[src/rtl/csm_pkg.sv]
// Shared types and defaults for the CSM dual-port shared memory.
`timescale 1ns/1ps
package csm_pkg;

  localparam int unsigned CSM_ADDR_W = 2;
  localparam int unsigned CSM_DATA_W = 8;

  typedef enum logic [2:0] {
    OP_NOP     = 3'd0,
    OP_READ    = 3'd1,
    OP_WRITE   = 3'd2,
    OP_HOLD    = 3'd3,
    OP_RELEASE = 3'd4
  } csm_op_e;

  typedef enum logic [1:0] {
    ERR_NONE      = 2'd0,
    ERR_LOCKED    = 2'd1,
    ERR_NOT_OWNER = 2'd2
  } csm_err_e;

  // Error code for an accepted op given the requester's rights at the accept edge.
  function automatic csm_err_e op_err(input logic [2:0] op, input logic perm, input logic owned);
    csm_err_e err;
    err = ERR_NONE;
    case (op)
      OP_READ, OP_WRITE, OP_HOLD: if (!perm) err = ERR_LOCKED;
      OP_RELEASE:                 if (!owned) err = ERR_NOT_OWNER;
      default:                    err = ERR_NONE;
    endcase
    return err;
  endfunction

endpackage

[src/rtl/csm_lock_table.sv]
// Per-address hold flags and owners, with per-port access checks.
`timescale 1ns/1ps
module csm_lock_table
  import csm_pkg::*;
#(
  parameter  int unsigned ADDR_W   = CSM_ADDR_W,
  localparam int unsigned NUM_REGS = 32'(1) << ADDR_W
) (
  input  logic                clk,
  input  logic                rst_n,
  input  logic [ADDR_W-1:0]   a_addr,
  input  logic                a_hold,
  input  logic                a_rel,
  input  logic [ADDR_W-1:0]   b_addr,
  input  logic                b_hold,
  input  logic                b_rel,
  output logic                a_perm_c,
  output logic                a_owned_c,
  output logic                b_perm_c,
  output logic                b_owned_c,
  output logic [NUM_REGS-1:0] lock_vld,
  output logic [NUM_REGS-1:0] lock_own
);

  logic [NUM_REGS-1:0] vld_q, vld_d;
  logic [NUM_REGS-1:0] own_q, own_d;

  // Access rights: free or self-owned grants access; owner 0 is A, 1 is B.
  always_comb begin
    a_owned_c = vld_q[a_addr] && !own_q[a_addr];
    a_perm_c  = !vld_q[a_addr] || !own_q[a_addr];
    b_owned_c = vld_q[b_addr] && own_q[b_addr];
    b_perm_c  = !vld_q[b_addr] || own_q[b_addr];
  end

  // Apply accepted hold/release commands; arbitration keeps the ports on distinct addresses.
  always_comb begin
    vld_d = vld_q;
    own_d = own_q;
    if (a_hold && a_perm_c) begin
      vld_d[a_addr] = 1'b1;
      own_d[a_addr] = 1'b0;
    end
    if (a_rel && a_owned_c) vld_d[a_addr] = 1'b0;
    if (b_hold && b_perm_c) begin
      vld_d[b_addr] = 1'b1;
      own_d[b_addr] = 1'b1;
    end
    if (b_rel && b_owned_c) vld_d[b_addr] = 1'b0;
  end

  // Lock state registers.
  always_ff @(posedge clk or negedge rst_n) begin
    if (!rst_n) begin
      vld_q <= '0;
      own_q <= '0;
    end else begin
      vld_q <= vld_d;
      own_q <= own_d;
    end
  end

  assign lock_vld = vld_q;
  assign lock_own = own_q;

endmodule

[src/rtl/csm_shared_mem.sv]
// Dual-port shared register file with per-address hold ownership and round-robin conflict arbitration.
`timescale 1ns/1ps
module csm_shared_mem
  import csm_pkg::*;
#(
  parameter  int unsigned ADDR_W   = CSM_ADDR_W,
  parameter  int unsigned DATA_W   = CSM_DATA_W,
  localparam int unsigned NUM_REGS = 32'(1) << ADDR_W
) (
  input  logic                clk,
  input  logic                rst_n,
  input  logic                a_valid,
  output logic                a_ready,
  input  logic [2:0]          a_op,
  input  logic [ADDR_W-1:0]   a_addr,
  input  logic [DATA_W-1:0]   a_wdata,
  output logic                a_done,
  output logic [DATA_W-1:0]   a_rdata,
  output logic [1:0]          a_err,
  input  logic                b_valid,
  output logic                b_ready,
  input  logic [2:0]          b_op,
  input  logic [ADDR_W-1:0]   b_addr,
  input  logic [DATA_W-1:0]   b_wdata,
  output logic                b_done,
  output logic [DATA_W-1:0]   b_rdata,
  output logic [1:0]          b_err,
  output logic [NUM_REGS-1:0] lock_vld,
  output logic [NUM_REGS-1:0] lock_own
);

  logic              ready_q, ready_d;
  logic              rr_q, rr_d;
  logic [DATA_W-1:0] mem_q [NUM_REGS];
  logic [DATA_W-1:0] mem_d [NUM_REGS];
  logic              a_done_q, a_done_d, b_done_q, b_done_d;
  logic [DATA_W-1:0] a_rdata_q, a_rdata_d, b_rdata_q, b_rdata_d;
  csm_err_e          a_err_q, a_err_d, b_err_q, b_err_d;

  logic conflict_c, a_acc_c, b_acc_c;
  logic a_perm_c, a_owned_c, b_perm_c, b_owned_c;

  // Same-address requests conflict unless both are reads; the round-robin pointer picks the winner.
  always_comb begin
    ready_d    = 1'b1;
    conflict_c = ready_q && a_valid && b_valid && (a_addr == b_addr)
                 && !((a_op == OP_READ) && (b_op == OP_READ));
    a_ready    = ready_q && !(conflict_c && rr_q);
    b_ready    = ready_q && !(conflict_c && !rr_q);
    a_acc_c    = a_valid && a_ready;
    b_acc_c    = b_valid && b_ready;
    rr_d       = rr_q ^ conflict_c;
  end

  csm_lock_table #(.ADDR_W(ADDR_W)) u_lock (
    .clk       (clk),
    .rst_n     (rst_n),
    .a_addr    (a_addr),
    .a_hold    (a_acc_c && (a_op == OP_HOLD)),
    .a_rel     (a_acc_c && (a_op == OP_RELEASE)),
    .b_addr    (b_addr),
    .b_hold    (b_acc_c && (b_op == OP_HOLD)),
    .b_rel     (b_acc_c && (b_op == OP_RELEASE)),
    .a_perm_c  (a_perm_c),
    .a_owned_c (a_owned_c),
    .b_perm_c  (b_perm_c),
    .b_owned_c (b_owned_c),
    .lock_vld  (lock_vld),
    .lock_own  (lock_own)
  );

  // Register file update and next response for each accepted request.
  always_comb begin
    mem_d     = mem_q;
    a_done_d  = a_acc_c;
    a_rdata_d = '0;
    a_err_d   = ERR_NONE;
    b_done_d  = b_acc_c;
    b_rdata_d = '0;
    b_err_d   = ERR_NONE;
    if (a_acc_c) begin
      a_err_d = op_err(a_op, a_perm_c, a_owned_c);
      if ((a_op == OP_READ) && a_perm_c)  a_rdata_d     = mem_q[a_addr];
      if ((a_op == OP_WRITE) && a_perm_c) mem_d[a_addr] = a_wdata;
    end
    if (b_acc_c) begin
      b_err_d = op_err(b_op, b_perm_c, b_owned_c);
      if ((b_op == OP_READ) && b_perm_c)  b_rdata_d     = mem_q[b_addr];
      if ((b_op == OP_WRITE) && b_perm_c) mem_d[b_addr] = b_wdata;
    end
  end

  // State and response registers; reset discards any in-flight response.
  always_ff @(posedge clk or negedge rst_n) begin
    if (!rst_n) begin
      ready_q   <= 1'b0;
      rr_q      <= 1'b0;
      for (int i = 0; i < int'(NUM_REGS); i++) mem_q[i] <= '0;
      a_done_q  <= 1'b0;
      a_rdata_q <= '0;
      a_err_q   <= ERR_NONE;
      b_done_q  <= 1'b0;
      b_rdata_q <= '0;
      b_err_q   <= ERR_NONE;
    end else begin
      ready_q   <= ready_d;
      rr_q      <= rr_d;
      mem_q     <= mem_d;
      a_done_q  <= a_done_d;
      a_rdata_q <= a_rdata_d;
      a_err_q   <= a_err_d;
      b_done_q  <= b_done_d;
      b_rdata_q <= b_rdata_d;
      b_err_q   <= b_err_d;
    end
  end

  assign a_done  = a_done_q;
  assign a_rdata = a_rdata_q;
  assign a_err   = a_err_q;
  assign b_done  = b_done_q;
  assign b_rdata = b_rdata_q;
  assign b_err   = b_err_q;

endmodule

[config.mk]
export PLATFORM = asap7
export DESIGN_NAME = csm_shared_mem
export DESIGN_NICKNAME = d
export VERILOG_FILES = /design/src/rtl/csm_pkg.sv /design/src/rtl/csm_lock_table.sv /design/src/rtl/csm_shared_mem.sv
export SDC_FILE = /design/constraint.sdc
export NUM_CORES = 1
export LEC_CHECK = 0
export ABC_AREA = 1
export BUFFER_PORTS_ARGS = -buffer_cell BUFx4_ASAP7_75t_R
export CORE_MARGIN = 0.75
export CORE_UTILIZATION = 45
export CORNER = TC
export DETAILED_ROUTE_END_ITERATION = 12
export PLACE_DENSITY_LB_ADDON = 0.25
export SLEW_MARGIN = 20
export SYNTH_ARGS = -nofsm -noshare
export SYNTH_HDL_FRONTEND = slang
export SYNTH_HIERARCHICAL = 1
export SYNTH_MINIMUM_KEEP_SIZE = 0
export SYNTH_SLANG_ARGS = --single-unit
[constraint.sdc]
# times in ps, capacitances in fF
create_clock -name clk -period 450 [get_ports clk]
set_clock_uncertainty 15 [all_clocks]
set_input_delay 90 -clock clk [delete_from_list [all_inputs] [get_ports clk]]
set_output_delay 90 -clock clk [all_outputs]
set_load 1 [all_outputs]
After elaboration in Yosys (flattened, before gate mapping). Cells that the tools add are included.

Bits of input ports: 30. Register bits after elaboration: 64.

Bitwise operators: 11. Reductions and logical operators: 40. Magnitude comparators: 8. Multiplexer cells: 46. Equality and inequality tests: 9.

Operator list (count): 32-bit 2-to-1 mux (4); 8-bit 2-to-1 mux (10); 32-bit bitwise mux (2); 8-bit binary-select mux with 2-bit select (2); 8-bit demux with 2-bit select (2); 1-bit logical AND (29); 4-bit 2-to-1 mux (6); 4-bit bitwise AND (3); 3-bit by 2-bit equality test with 1-bit output, second input constant (4); 4-bit bitwise OR (3); 1-bit binary-select mux with 2-bit select (4); 1-bit 2-to-1 mux (8); 2-bit 2-to-1 mux (4); 4-bit inverter (2); 2-bit one-hot mux with 2 select lines (2); 1-bit zero test (7); 3-bit by 1-bit equality test with 1-bit output, second input constant (2); 3-bit equality test, second input constant (2); 3-bit greater-or-equal comparator, second input constant (2); 2-bit by 3-bit < comparator with 1-bit output, second input constant (2); 3-bit by 1-bit < comparator with 1-bit output, second input constant (2); 2-bit inverter with 3-bit output (2); 3-bit OR reduction (2); 1-bit demux with 2-bit select (2); other kinds (4) (6).

Logic depth before layout (Yosys ltp). Gate-level depths: netlist (run 1).

Word-level depth: 17. Depth in mapped cells: 15. Depth with buffers taken out: 14.

Hierarchy. Netlist (run 1), hierarchy kept.

Modules (own cells, without submodules): csm_shared_mem (instances 1, area each 59.778 sq um, cells an instance 436, sequential area each 21.228 sq um); csm_lock_table (instances 1, area each 12.699 sq um, cells an instance 111, sequential area each 3.033 sq um).

Worst setup path before layout (run 1). No wires, ideal clock.

Kind: input to register. From: input port a_addr[0]. To: register mem_q[29] (netlist name). Stages on the path: 15. Required time: 411.6 ps. Slack: 1.7 ps. Arrival time: 409.9 ps. Cell sequence: BUFx12f INVx8 NAND2x1 AOI21x1 NOR2x2 AO21x1 INVx1 OR4x1 OR3x1 OR2x2 BUFx3 BUFx3 NOR2x1 NOR2x1 NAND2x1.

Elaborated cells between the ends (all ways): 31. Classes of those cells: order compare (2); eq/ne (1); mux (12); bitwise (1); reduce/logical (15).

RTL lines: from (decl) (RTL line csm_shared_mem.sv:15) `input logic [ADDR_W-1:0] a_addr,`; 1-bit binary-select mux with 2-bit select (RTL line csm_lock_table.sv:31) `a_perm_c = !vld_q[a_addr] || !own_q[a_addr];`; 1-bit 2-to-1 mux (implied by the code) (RTL line csm_lock_table.sv:31); 1-bit zero test (RTL line csm_lock_table.sv:31); 1-bit logical OR * (RTL line csm_lock_table.sv:31); via a_perm_c (RTL line csm_shared_mem.sv:41) `logic a_perm_c, a_owned_c, b_perm_c, b_owned_c;`; 1-bit logical AND * (RTL line csm_shared_mem.sv:84) `if ((a_op == OP_WRITE) && a_perm_c) mem_d[a_addr] = a_wdata;`; 32-bit 2-to-1 mux * (RTL line csm_shared_mem.sv:84); 32-bit 2-to-1 mux * (RTL line csm_shared_mem.sv:81) `if (a_acc_c) begin`; 32-bit bitwise mux (RTL line csm_shared_mem.sv:89) `if ((b_op == OP_WRITE) && b_perm_c) mem_d[b_addr] = b_wdata;`; 32-bit 2-to-1 mux (RTL line csm_shared_mem.sv:89); 32-bit 2-to-1 mux * (RTL line csm_shared_mem.sv:86) `if (b_acc_c) begin`; to (signal assigned) (RTL line csm_shared_mem.sv:108) `mem_q <= mem_d;`; to (decl) (RTL line csm_shared_mem.sv:34) `logic [DATA_W-1:0] mem_q [NUM_REGS];`.

Mark *: on every way through the listed nets, which the timed path passes. The rest lies on a longest branch. The select of a mux whose other input is x is not followed.

Worst setup path after layout (run 1).
From: register u_lock.own_q[1], in the netlist u_lock/lock_own[1]. To: register mem_q[27] (netlist name).

Elaborated cells between the ends (all ways): 14. Classes of those cells: mux (9); reduce/logical (5).

RTL lines: from (decl) (RTL line csm_lock_table.sv:26) `logic [NUM_REGS-1:0] own_q, own_d;`; from (signal assigned) (RTL line csm_lock_table.sv:59) `own_q <= own_d;`; 1-bit binary-select mux with 2-bit select (RTL line csm_lock_table.sv:33) `b_perm_c = !vld_q[b_addr] || own_q[b_addr];`; 1-bit 2-to-1 mux (implied by the code) (RTL line csm_lock_table.sv:33); 1-bit logical OR (RTL line csm_lock_table.sv:33); via b_perm_c (RTL line csm_shared_mem.sv:41); 1-bit logical AND (RTL line csm_shared_mem.sv:89); 32-bit 2-to-1 mux (RTL line csm_shared_mem.sv:89); 32-bit 2-to-1 mux (RTL line csm_shared_mem.sv:86).

The timed path passes the listed nets, and every way through them passes these cells. The select of a mux whose other input is x is not followed.

==> out/metrics.csv, run 1 <==
metric,value,unit
multi_input_area,40.0,um2
dp_cells,762,
cts_made_buffers,9,
whs,27.4,ps
die_h,14.2,um
final_cells,778,
wl_per_cell,1.85,um
synthArstFlopShare,100,%
cts-htree-levels,3,
slowest_delay,71,ps
vias,4825,
drive_above_1_share,25.5,%
fin_crit_sh,92.5,%
antenna_cells,0,
drc,0,
drt_wl_total,1.44,mm
fillCellCount,876,
hold_violations,0,
cp-start-kind,register,
synth_top_area_share,33.5,%
finalPower,0.454,mW
fp.dieW,14.2,um
gp_congestion,0.552,
crit_start,u_lock/lock_own[1],
grt_pass1_vias,4527,
dieArea,201,um2
avgViaCountPerCell,6.20,
cp-end-kind,register,
synth.area.top_cells,"DFFASRHQNx1, NAND3x1, NOR2x1",
grt_usage,9.20,%
p_leak,62.0,nW
status,finished clean,
start_util,46.2,%
ys_ff_latch,64,
ir_worst_vdd,1.95,mV
final_nets,711,
core_area,157,um2
worst_pin_slew,178,ps
holdCritPathClass,input port to async pin,
p_seq_share,35.2,%
ys_types,35,
drt_iter0_markers,68,
yosysMostFrequentCell,INVx1,
grt-ovfl-total,0,
cp_data_arrival_time,447,ps
dpl.hpwl,1.18,mm
max-cap-violations,0,
crit_path_max_fanout,7,
final-seq-area,24.3,um2
grt_max_degree,65,
fp-row-count,46,
p_int,0.284,mW
syn_area,72.5,um2
p_switching,0.170,mW
crit_chain,"INVx2, NAND2x1, AO21x1, NAND2x1, INVx1, NAND2x1, INVx1, OR3x1, INVx1, AND2x2, INVx1, NOR2x1, AOI21x1, NAND2x1",
cts_buffer_depth,2,
syn_inst,547,
portBuffers,61,
post-route-min-period,416,ps
cp_slowest_cell,DFFASRHQNx1,
clock-root-buffer,BUFx4,
drv_slew,0,
wl_m3,710,um
slew_headroom,44.3,%
insertion_delay,63,ps
p_sw_share,37.4,%
first_pass_iters,4,
clkPwrFrac,31.5,%
ys_seq_area_share,33.5,%
clk_pin_slew,21,ps
crit_required,481,ps
r2r-start,u_lock/lock_own[1],
syn_to_final_growth,17.8,%
wirelength_m2,582,um
routed-wl-m4,112,um
synth_top_area_cell,DFFASRHQNx1,
drt.antenna.violating_nets,0,
rsz0062_at_grt,no,
ys_top_cells_by_count,"INVx1, NOR2x1, DFFASRHQNx1, NAND2x1, NAND3x1",
utilization,54.4,%
cts_tree,done,
crit_type,register to register,
grt_pass1_wl,2.26,mm
power.density,5320,nW/um2
comb_power_share,33.4,%
hold_buffers,0,
post_cts_resized,0,
ios,62,
setup_viol,0,
synth_warnings,33,
clock_sinks,64,
fmax,2400,MHz
synthFlopType,DFFASRHQNx1,
postCtsSetupRepairBufs,0,
syn-mean-instance-area,0.132,um2
==> per-stage QoR <==
step | setup TNS, ps | worst slack [ps] | cell area, um2
after global placement | 0 | 1.83 | 83.3
after CTS | 0 | 34.3 | 85.4
after detailed placement | -2.92 | -2.10 | 83.3
after floorplan | 0 | 1.74 | 75.2
after global routing | 0 | 19.5 | 85.4
final | 0 | 34.0 | 85.4
==> power by group through the flow <==
| stage | combinational, mW | clock [mW] | sequential (mW) |
|---|---|---|---|
| 2_1_floorplan | 0.119 | 0 | 0.159 |
| 3_3_place_gp | 0.149 | 0 | 0.163 |
| 6_report | 0.151 | 0.143 | 0.160 |
| 3_5_place_dp | 0.151 | 0 | 0.163 |
| 4_1_cts | 0.151 | 0.145 | 0.159 |
| 5_1_grt | 0.158 | 0.150 | 0.161 |
==> worst max-delay path: cells and delay by family (launching register included) <==
family                 cells  cell delay (ps)
and+or+nand+nor            7              159
DFF                        1               71
AOI/OAI and AO/OA          2               39
buffers and inverters      5              111
==> registers in the layout, indices dropped and copies added (netlist names), 2 cells and up <==
name,flops
mem_q,32
a_rdata,8
b_rdata,8
u_lock/lock_own,4
u_lock/lock_vld,4
a_err,2
b_err,2
==> cells by family after synthesis <==
kind of cell	after synthesis	share of synthesized area, %
simple gates	260	41.1
buf+inv	137	11.2
flops	64	33.5
compound gates	81	13.4
xor+xnor	3	0.704
other cells	2	0.121
==> routing by layer <==
metal / GRT usage [%] / vias up / share of wire [%]
M1: - / 1917 / -
M2: 21.7 / 2620 / 40
M3: 18.5 / 250 / 49
M4: 2.17 / 38 / 7.8
M5: 2.42 / 0 / 2.5
M6: 0 / 0 / 0
M7: 0 / - / 0
==> layout by cell type, fill, tap and decap left out, types with 11 or more instances in the layout <==
cell type and instances:
AND2x2 11, AOI21x1 24, AOI22x1 18, BUFx3 18, BUFx4 70, DFFASRHQNx1 64
INVx1 102, INVx2 11, NAND2x1 59, NAND2x2 11, NAND3x1 39, NOR2x1 67
NOR3x1 32, OA21x2 13, OAI21x1 13, OR3x1 15, TIEHIx1 65
==> worst paths after layout <==
check | end | slack, ps | depth (start not counted)
min in group clk | mem_q[12] | 39 | 3
hold reg to reg | u_lock/lock_vld[3] | 63 | 3
setup / recovery | mem_q[27] | 34 | 14
setup reg to reg | mem_q[27] | 34 | 14
max in group asynchronous | mem_q[25] | 338 | 1
hold / removal | u_lock/lock_vld[1] | 27 | 1
==> final cells by class <==
class	count	area share (%)
clock buffer	14	2.20
multi-input combinational	344	46.9
tie	65	3.33
tap	92	3.14
clock inverter	2	0.222
inverter	116	6.34
timing repair buffer	81	9.48
sequential	64	28.4
(Power assumes the default switching activity.)
==> run 2, diff against run 1 <==
--- a/config.mk
+++ b/config.mk
@@ -8,10 +8,10 @@
 export ABC_AREA = 1
 export BUFFER_PORTS_ARGS = -buffer_cell BUFx4_ASAP7_75t_R
 export CORE_MARGIN = 0.75
-export CORE_UTILIZATION = 45
+export CORE_UTILIZATION = 54
 export CORNER = TC
 export DETAILED_ROUTE_END_ITERATION = 12
-export PLACE_DENSITY_LB_ADDON = 0.25
+export PLACE_DENSITY = 0.79
 export SLEW_MARGIN = 20
 export SYNTH_ARGS = -nofsm -noshare
 export SYNTH_HDL_FRONTEND = slang
==> run 2 against run 1 <==
  * Via count is 5.6% higher
  * Wire length is 0.69% higher
  * Sequential share of layout area hardly changed
  * Setup slack better by 0.83 ps
  * Combinational power hardly changed
  * Total power is 3.0% lower
  * Critical path depth stayed put
  * Clock-buffer cell count is 3 lower
  * Cell area hardly changed
  * Clock power is 9.8% lower
  * Critical path type unchanged
  * Largest cell class unchanged
  * Largest power group unchanged
  * Highest routed layer unchanged
==> out/metrics.csv, run 2 (synthesis results as in run 1) <==
metric,value,unit,change
status,finished clean,,
grt_usage,11.1,%,+1.9 points
cp_data_arrival_time,446,ps,about the same
vias,5095,,+5.6%
mostFrequentLayoutCells,"INVx1, BUFx4, NOR2x1, TIEHIx1, DFFASRHQNx1",,
insertion_delay,64,ps,about the same
clock_sinks,64,,unchanged
fmax,2410,MHz,+0.20%
power.density,5160,nW/um2,-3.0%
ios,62,,unchanged
crit_required,481,ps,about the same
die_h,13.1,um,-7.8%
slew_headroom,45.1,%,+0.73 points
first_pass_iters,4,,unchanged
routed-wl-m4,145,um,+29%
worst_pin_slew,176,ps,-2.33 ps
topRoutingLayerUsed,M5,,
cts_tree,done,,
grt-ovfl-total,0,,unchanged
drt_iter0_markers,79,,+16%
fin_area,85.3,um2,about the same
slowest_delay,72,ps,about the same
crit_path_max_fanout,7,,unchanged
antenna_cells,0,,unchanged
cts-htree-levels,3,,unchanged
cp_slowest_cell,DFFASRHQNx1,,
core_area,131,um2,-16%
cp-end-kind,register,,
grt_max_degree,65,,unchanged
post_dp_cell_area,83.6,um2,+0.32%
max-cap-violations,0,,unchanged
layout_commonest_cell,INVx1,,
portBuffers,61,,unchanged
wl_per_cell,1.87,um,+1.1%
grt_pass1_wl,2.36,mm,+4.4%
regMostFlops,mem_q,,
clock-root-buffer,BUFx4,,
wl_m3,748,um,+5.4%
p_leak,62.4,nW,+0.66%
cp-start-kind,register,,
post-route-min-period,415,ps,-0.829 ps
cts_buffer_depth,2,,unchanged
cts_made_buffers,9,,unchanged
gp_congestion,0.615,,+11%
hold_buffers,0,,unchanged
dieArea,171,um2,-15%
dpl.hpwl,1.15,mm,-2.6%
grt_pass1_vias,4915,,+8.6%
setup_viol,0,,unchanged
start_util,55.3,%,+9.1 points
clk_pin_slew,23,ps,+2 ps
fin_crit_sh,92.3,%,-0.18 points
fp-row-count,42,,-8.7%
avgViaCountPerCell,6.57,,+6.0%
ir_worst_vdd,1.73,mV,-11%
crit_chain,"INVx2, NAND2x1, AO21x1, NAND2x1, INVx1, NAND2x1, INVx1, OR3x1, INVx1, AND2x2, INVx1, NOR2x1, AOI21x1, NAND2x1",,
finalPower,0.441,mW,-3.0%
final_nets,716,,+0.70%
largest_reg_flops,32,,unchanged
whs,32.2,ps,+4.76 ps
wirelength_m2,518,um,-11%
drive_above_1_share,26.0,%,+0.54 points
drt_wl_total,1.45,mm,+0.69%
post_cts_resized,0,,unchanged
holdCritPathClass,input port to async pin,,
drv_slew,0,,unchanged
rsz0062_at_grt,no,,
syn_to_final_growth,17.7,%,about the same
postCtsSetupRepairBufs,0,,unchanged
fp.dieW,13.1,um,-7.8%
drt.antenna.violating_nets,0,,unchanged
hold_violations,0,,unchanged
drc,0,,unchanged
crit_type,register to register,,
[run 2: cell types whose count changed in the layout (fill, tap and decap cells not counted), sizes merged]
| cell | change |
|---|---|
| BUF | +2 |
| INV | +3 |
[run 2: worst max-delay path: cells and delay by family, from the launching register on]
family          cells  cell delay, ps
simple gates        7             156
buf+inv             5             113
flops               1              72
compound gates      2              38
[run 2: layer usage]
metal / track usage (%) / up-vias
M7: 0 / -
M6: 0 / 0
M5: 3.21 / 0
M4: 2.98 / 53
M3: 23.6 / 330
M2: 24.4 / 2788
M1: - / 1924
[run 2: metrics by stage]
step	TNS [ps]	util, %	std cells	worst slack [ps]
finish	0	65.1	775	34.8
global placement	0	63.8	759	0.626
global route	0	65.1	775	20.2
floorplan	0	-	610	1.74
detailed placement	-9.03	63.8	759	-5.23
CTS	0	65.1	775	38.5
[run 2: final timing paths]
path / from / endpoint / slack [ps] / depth (start not counted)
worst min-delay path: rst_n / ready_q / 32 / 1
min in group clk: b_wdata[2] / mem_q[10] / 37 / 3
max in group asynchronous: rst_n / b_rdata[4] / 340 / 1
worst min register to register: mem_q[13] / b_rdata[5] / 62 / 2
worst max register to register: u_lock/lock_own[1] / mem_q[27] / 35 / 14
worst max-delay path: u_lock/lock_own[1] / mem_q[27] / 35 / 14
[run 2: area by class of cell]
| class | count | area, um2 |
|---|---|---|
| Clock buffer | 11 | 1.33 |
| Clock inverter | 5 | 0.452 |
| Fill cell | 729 | 45.7 |
| Inverter | 116 | 5.41 |
| Multi-Input combinational cell | 344 | 40.0 |
| Sequential cell | 64 | 24.3 |
| Tap cell | 84 | 2.45 |
| Tie cell | 65 | 2.84 |
| Timing Repair Buffer | 86 | 8.59 |
[run 2: where the power goes]
group          total, mW  leakage [nW]  switching (mW)  internal, mW
clock network      0.129          2.23          0.0692        0.0601
logic              0.153          50.3          0.0913        0.0613
registers          0.159          9.87          0.0157         0.143
==> run 3, diff against run 2 <==
--- a/config.mk
+++ b/config.mk
@@ -7,6 +7,7 @@
 export LEC_CHECK = 0
 export ABC_AREA = 1
 export BUFFER_PORTS_ARGS = -buffer_cell BUFx4_ASAP7_75t_R
+export CORE_ASPECT_RATIO = 1.75
 export CORE_MARGIN = 0.75
 export CORE_UTILIZATION = 54
 export CORNER = TC
==> run 3 against run 2 <==
  * Worst hold slack better by 0.53 ps
  * Combinational power about the same
  * Clock power about the same
  * Cell count up 3.4%
  * Non-clock buffer count down 2
  * Register-to-register slack better by 9 ps
  * Cell area up 0.68%
  * Total power up 0.32%
  * Via count down 4.1%
  * Setup slack better by 9.2 ps
==> out/metrics.csv, run 3 (synthesis results as in run 1) <==
metric,value,unit,change
portBuffers,61,,unchanged
crit_required,481,ps,about the same
finalPower,0.442,mW,+0.32%
grt-ovfl-total,0,,unchanged
syn_to_final_growth,18.5,%,
mostFrequentLayoutCells,"INVx1, BUFx4, NOR2x1, TIEHIx1, DFFASRHQNx1",,
clk_pin_slew,22,ps,about the same
slew_headroom,47.6,%,+2.5 points
clock-root-buffer,BUFx4,,
hold_violations,0,,unchanged
worst_pin_slew,168,ps,-8.13 ps
cts_made_buffers,9,,unchanged
ios,62,,unchanged
p_switching,0.171,mW,-3.0%
crit_family,simple AND/OR/NAND/NOR gates,,
clock_sinks,64,,unchanged
setup_viol,0,,unchanged
comb_power_share,34.7,%,about the same
p_seq_share,35.9,%,about the same
drive_above_1_share,25.8,%,-0.21 points
antenna_cells,0,,unchanged
cts_tree,done,,
dieArea,173,um2,+0.79%
final_cells,801,,+3.4%
utilization,65.0,%,-0.16 points
ff2ff_path_depth,14,,unchanged
largest_reg_flops,32,,unchanged
dpl.hpwl,1.28,mm,+11%
dp_cells,785,,+3.4%
critPathBufInv,5,,unchanged
final_nets,714,,-0.28%
hold_buffers,0,,unchanged
fmax,2460,MHz,+2.3%
crit_path_max_fanout,7,,unchanged
wl_per_cell,1.87,um,-0.45%
fp.dieW,10.3,um,-22%
grt_pass1_vias,4819,,-2.0%
grt_max_degree,65,,unchanged
fillCellCount,693,,-4.9%
fin_setup_tns,0,ps,unchanged
drt_iter0_markers,132,,+67%
p_leak,61.8,nW,-0.96%
cts_buffer_depth,2,,unchanged
postCtsSetupRepairBufs,0,,unchanged
insertion_delay,63,ps,about the same
post_dp_cell_area,84.1,um2,+0.63%
die_h,16.8,um,+29%
vias,4887,,-4.1%
cts-htree-levels,3,,unchanged
multi_input_area,40.0,um2,unchanged
r2r-end,mem_q[30],,
final.setup.worst_slack,44.0,ps,+9.21 ps
regMostFlops,mem_q,,
final-seq-area,24.3,um2,unchanged
first_pass_iters,4,,unchanged
rsz0062_at_grt,no,,
fp-row-count,56,,+33%
fin_crit_sh,90.2,%,-2.0 points
drv_slew,0,,unchanged
crit_type,register to register,,
cp-end-kind,register,,
cp_data_arrival_time,437,ps,-10 ps
drt_wl_total,1.49,mm,+2.9%
power.density,5140,nW/um2,-0.36%
post-route-min-period,406,ps,-9.21 ps
grt_usage,11.2,%,+0.12 points
drc,0,,unchanged
slowest_delay,70,ps,-2 ps
holdCritPathClass,input port to async pin,,
crit_chain,"INVx2, NAND2x1, AO21x1, NAND2x1, INVx1, NAND2x1, INVx1, OR3x1, INVx1, AND2x2, INVx1, NOR2x1, AOI21x1, NAND2x1",,
ir_worst_vdd,1.48,mV,-15%
p_sw_share,38.7,%,-1.3 points
cp_slowest_cell,DFFASRHQNx1,,
start_util,54.8,%,-0.51 points
dpl_worst_slack,0.458,ps,+5.69 ps
clkPwrFrac,29.4,%,about the same
layout_commonest_cell,INVx1,,
post_cts_resized,0,,unchanged
max-cap-violations,0,,unchanged
status,finished clean,,
whs,32.7,ps,+0.534 ps
gp_congestion,0.567,,-7.8%
fin_area,85.9,um2,+0.68%
core_area,132,um2,+0.93%
avgViaCountPerCell,6.10,,-7.2%
p_int,0.271,mW,+2.6%
grt_pass1_wl,2.35,mm,-0.21%
r2r-start,u_lock/lock_own[1],,
r2r_slack,44,ps,+9 ps
drt.antenna.violating_nets,0,,unchanged
cp-start-kind,register,,
crit_start,u_lock/lock_own[1],,
[run 3: power groups by stage]
stage | clock (mW) | sequential (mW) | combinational, mW
floorplan | 0 | 0.159 | 0.119
global placement | 0 | 0.162 | 0.150
detailed placement | 0 | 0.162 | 0.152
CTS | 0.130 | 0.159 | 0.153
global route | 0.136 | 0.160 | 0.160
finish | 0.130 | 0.159 | 0.153
[run 3: worst reg2reg max path, delay by kind of cell (launching register included)]
family,cells,stage delay (ps)
simple gates,7,159
buf+inv,5,109
flops,1,70
compound gates,2,37
[run 3: worst max path at each step]
| stage | end | slack (ps) | cells past startpoint |
|---|---|---|---|
| after floorplan | mem_q[29] | 2 | 15 |
| after global placement | u_lock/lock_vld[2] | 7 | 12 |
| after detailed placement | u_lock/lock_vld[1] | 0.5 | 12 |
| after CTS | mem_q[30] | 47 | 14 |
| after global routing | mem_q[30] | 28 | 14 |
| final | mem_q[30] | 44 | 14 |
[run 3: per-layer routing]
metal | vias up | track usage [%] | wire, um
M1 | 1920 | - | -
M2 | 2715 | 18.9 | 420
M3 | 208 | 28.8 | 942
M4 | 44 | 2.00 | 80
M5 | 0 | 3.49 | 50
M6 | 0 | 0 | 0
M7 | - | 0 | 0
[run 3: final cells by class]
| type | count | area share [%] |
|---|---|---|
| Multi-Input combinational cell | 344 | 46.6 |
| Tie cell | 65 | 3.31 |
| Clock inverter | 3 | 0.305 |
| Clock buffer | 13 | 1.83 |
| Sequential cell | 64 | 28.2 |
| Tap cell | 112 | 3.80 |
| Timing Repair Buffer | 84 | 9.66 |
| Inverter | 116 | 6.30 |
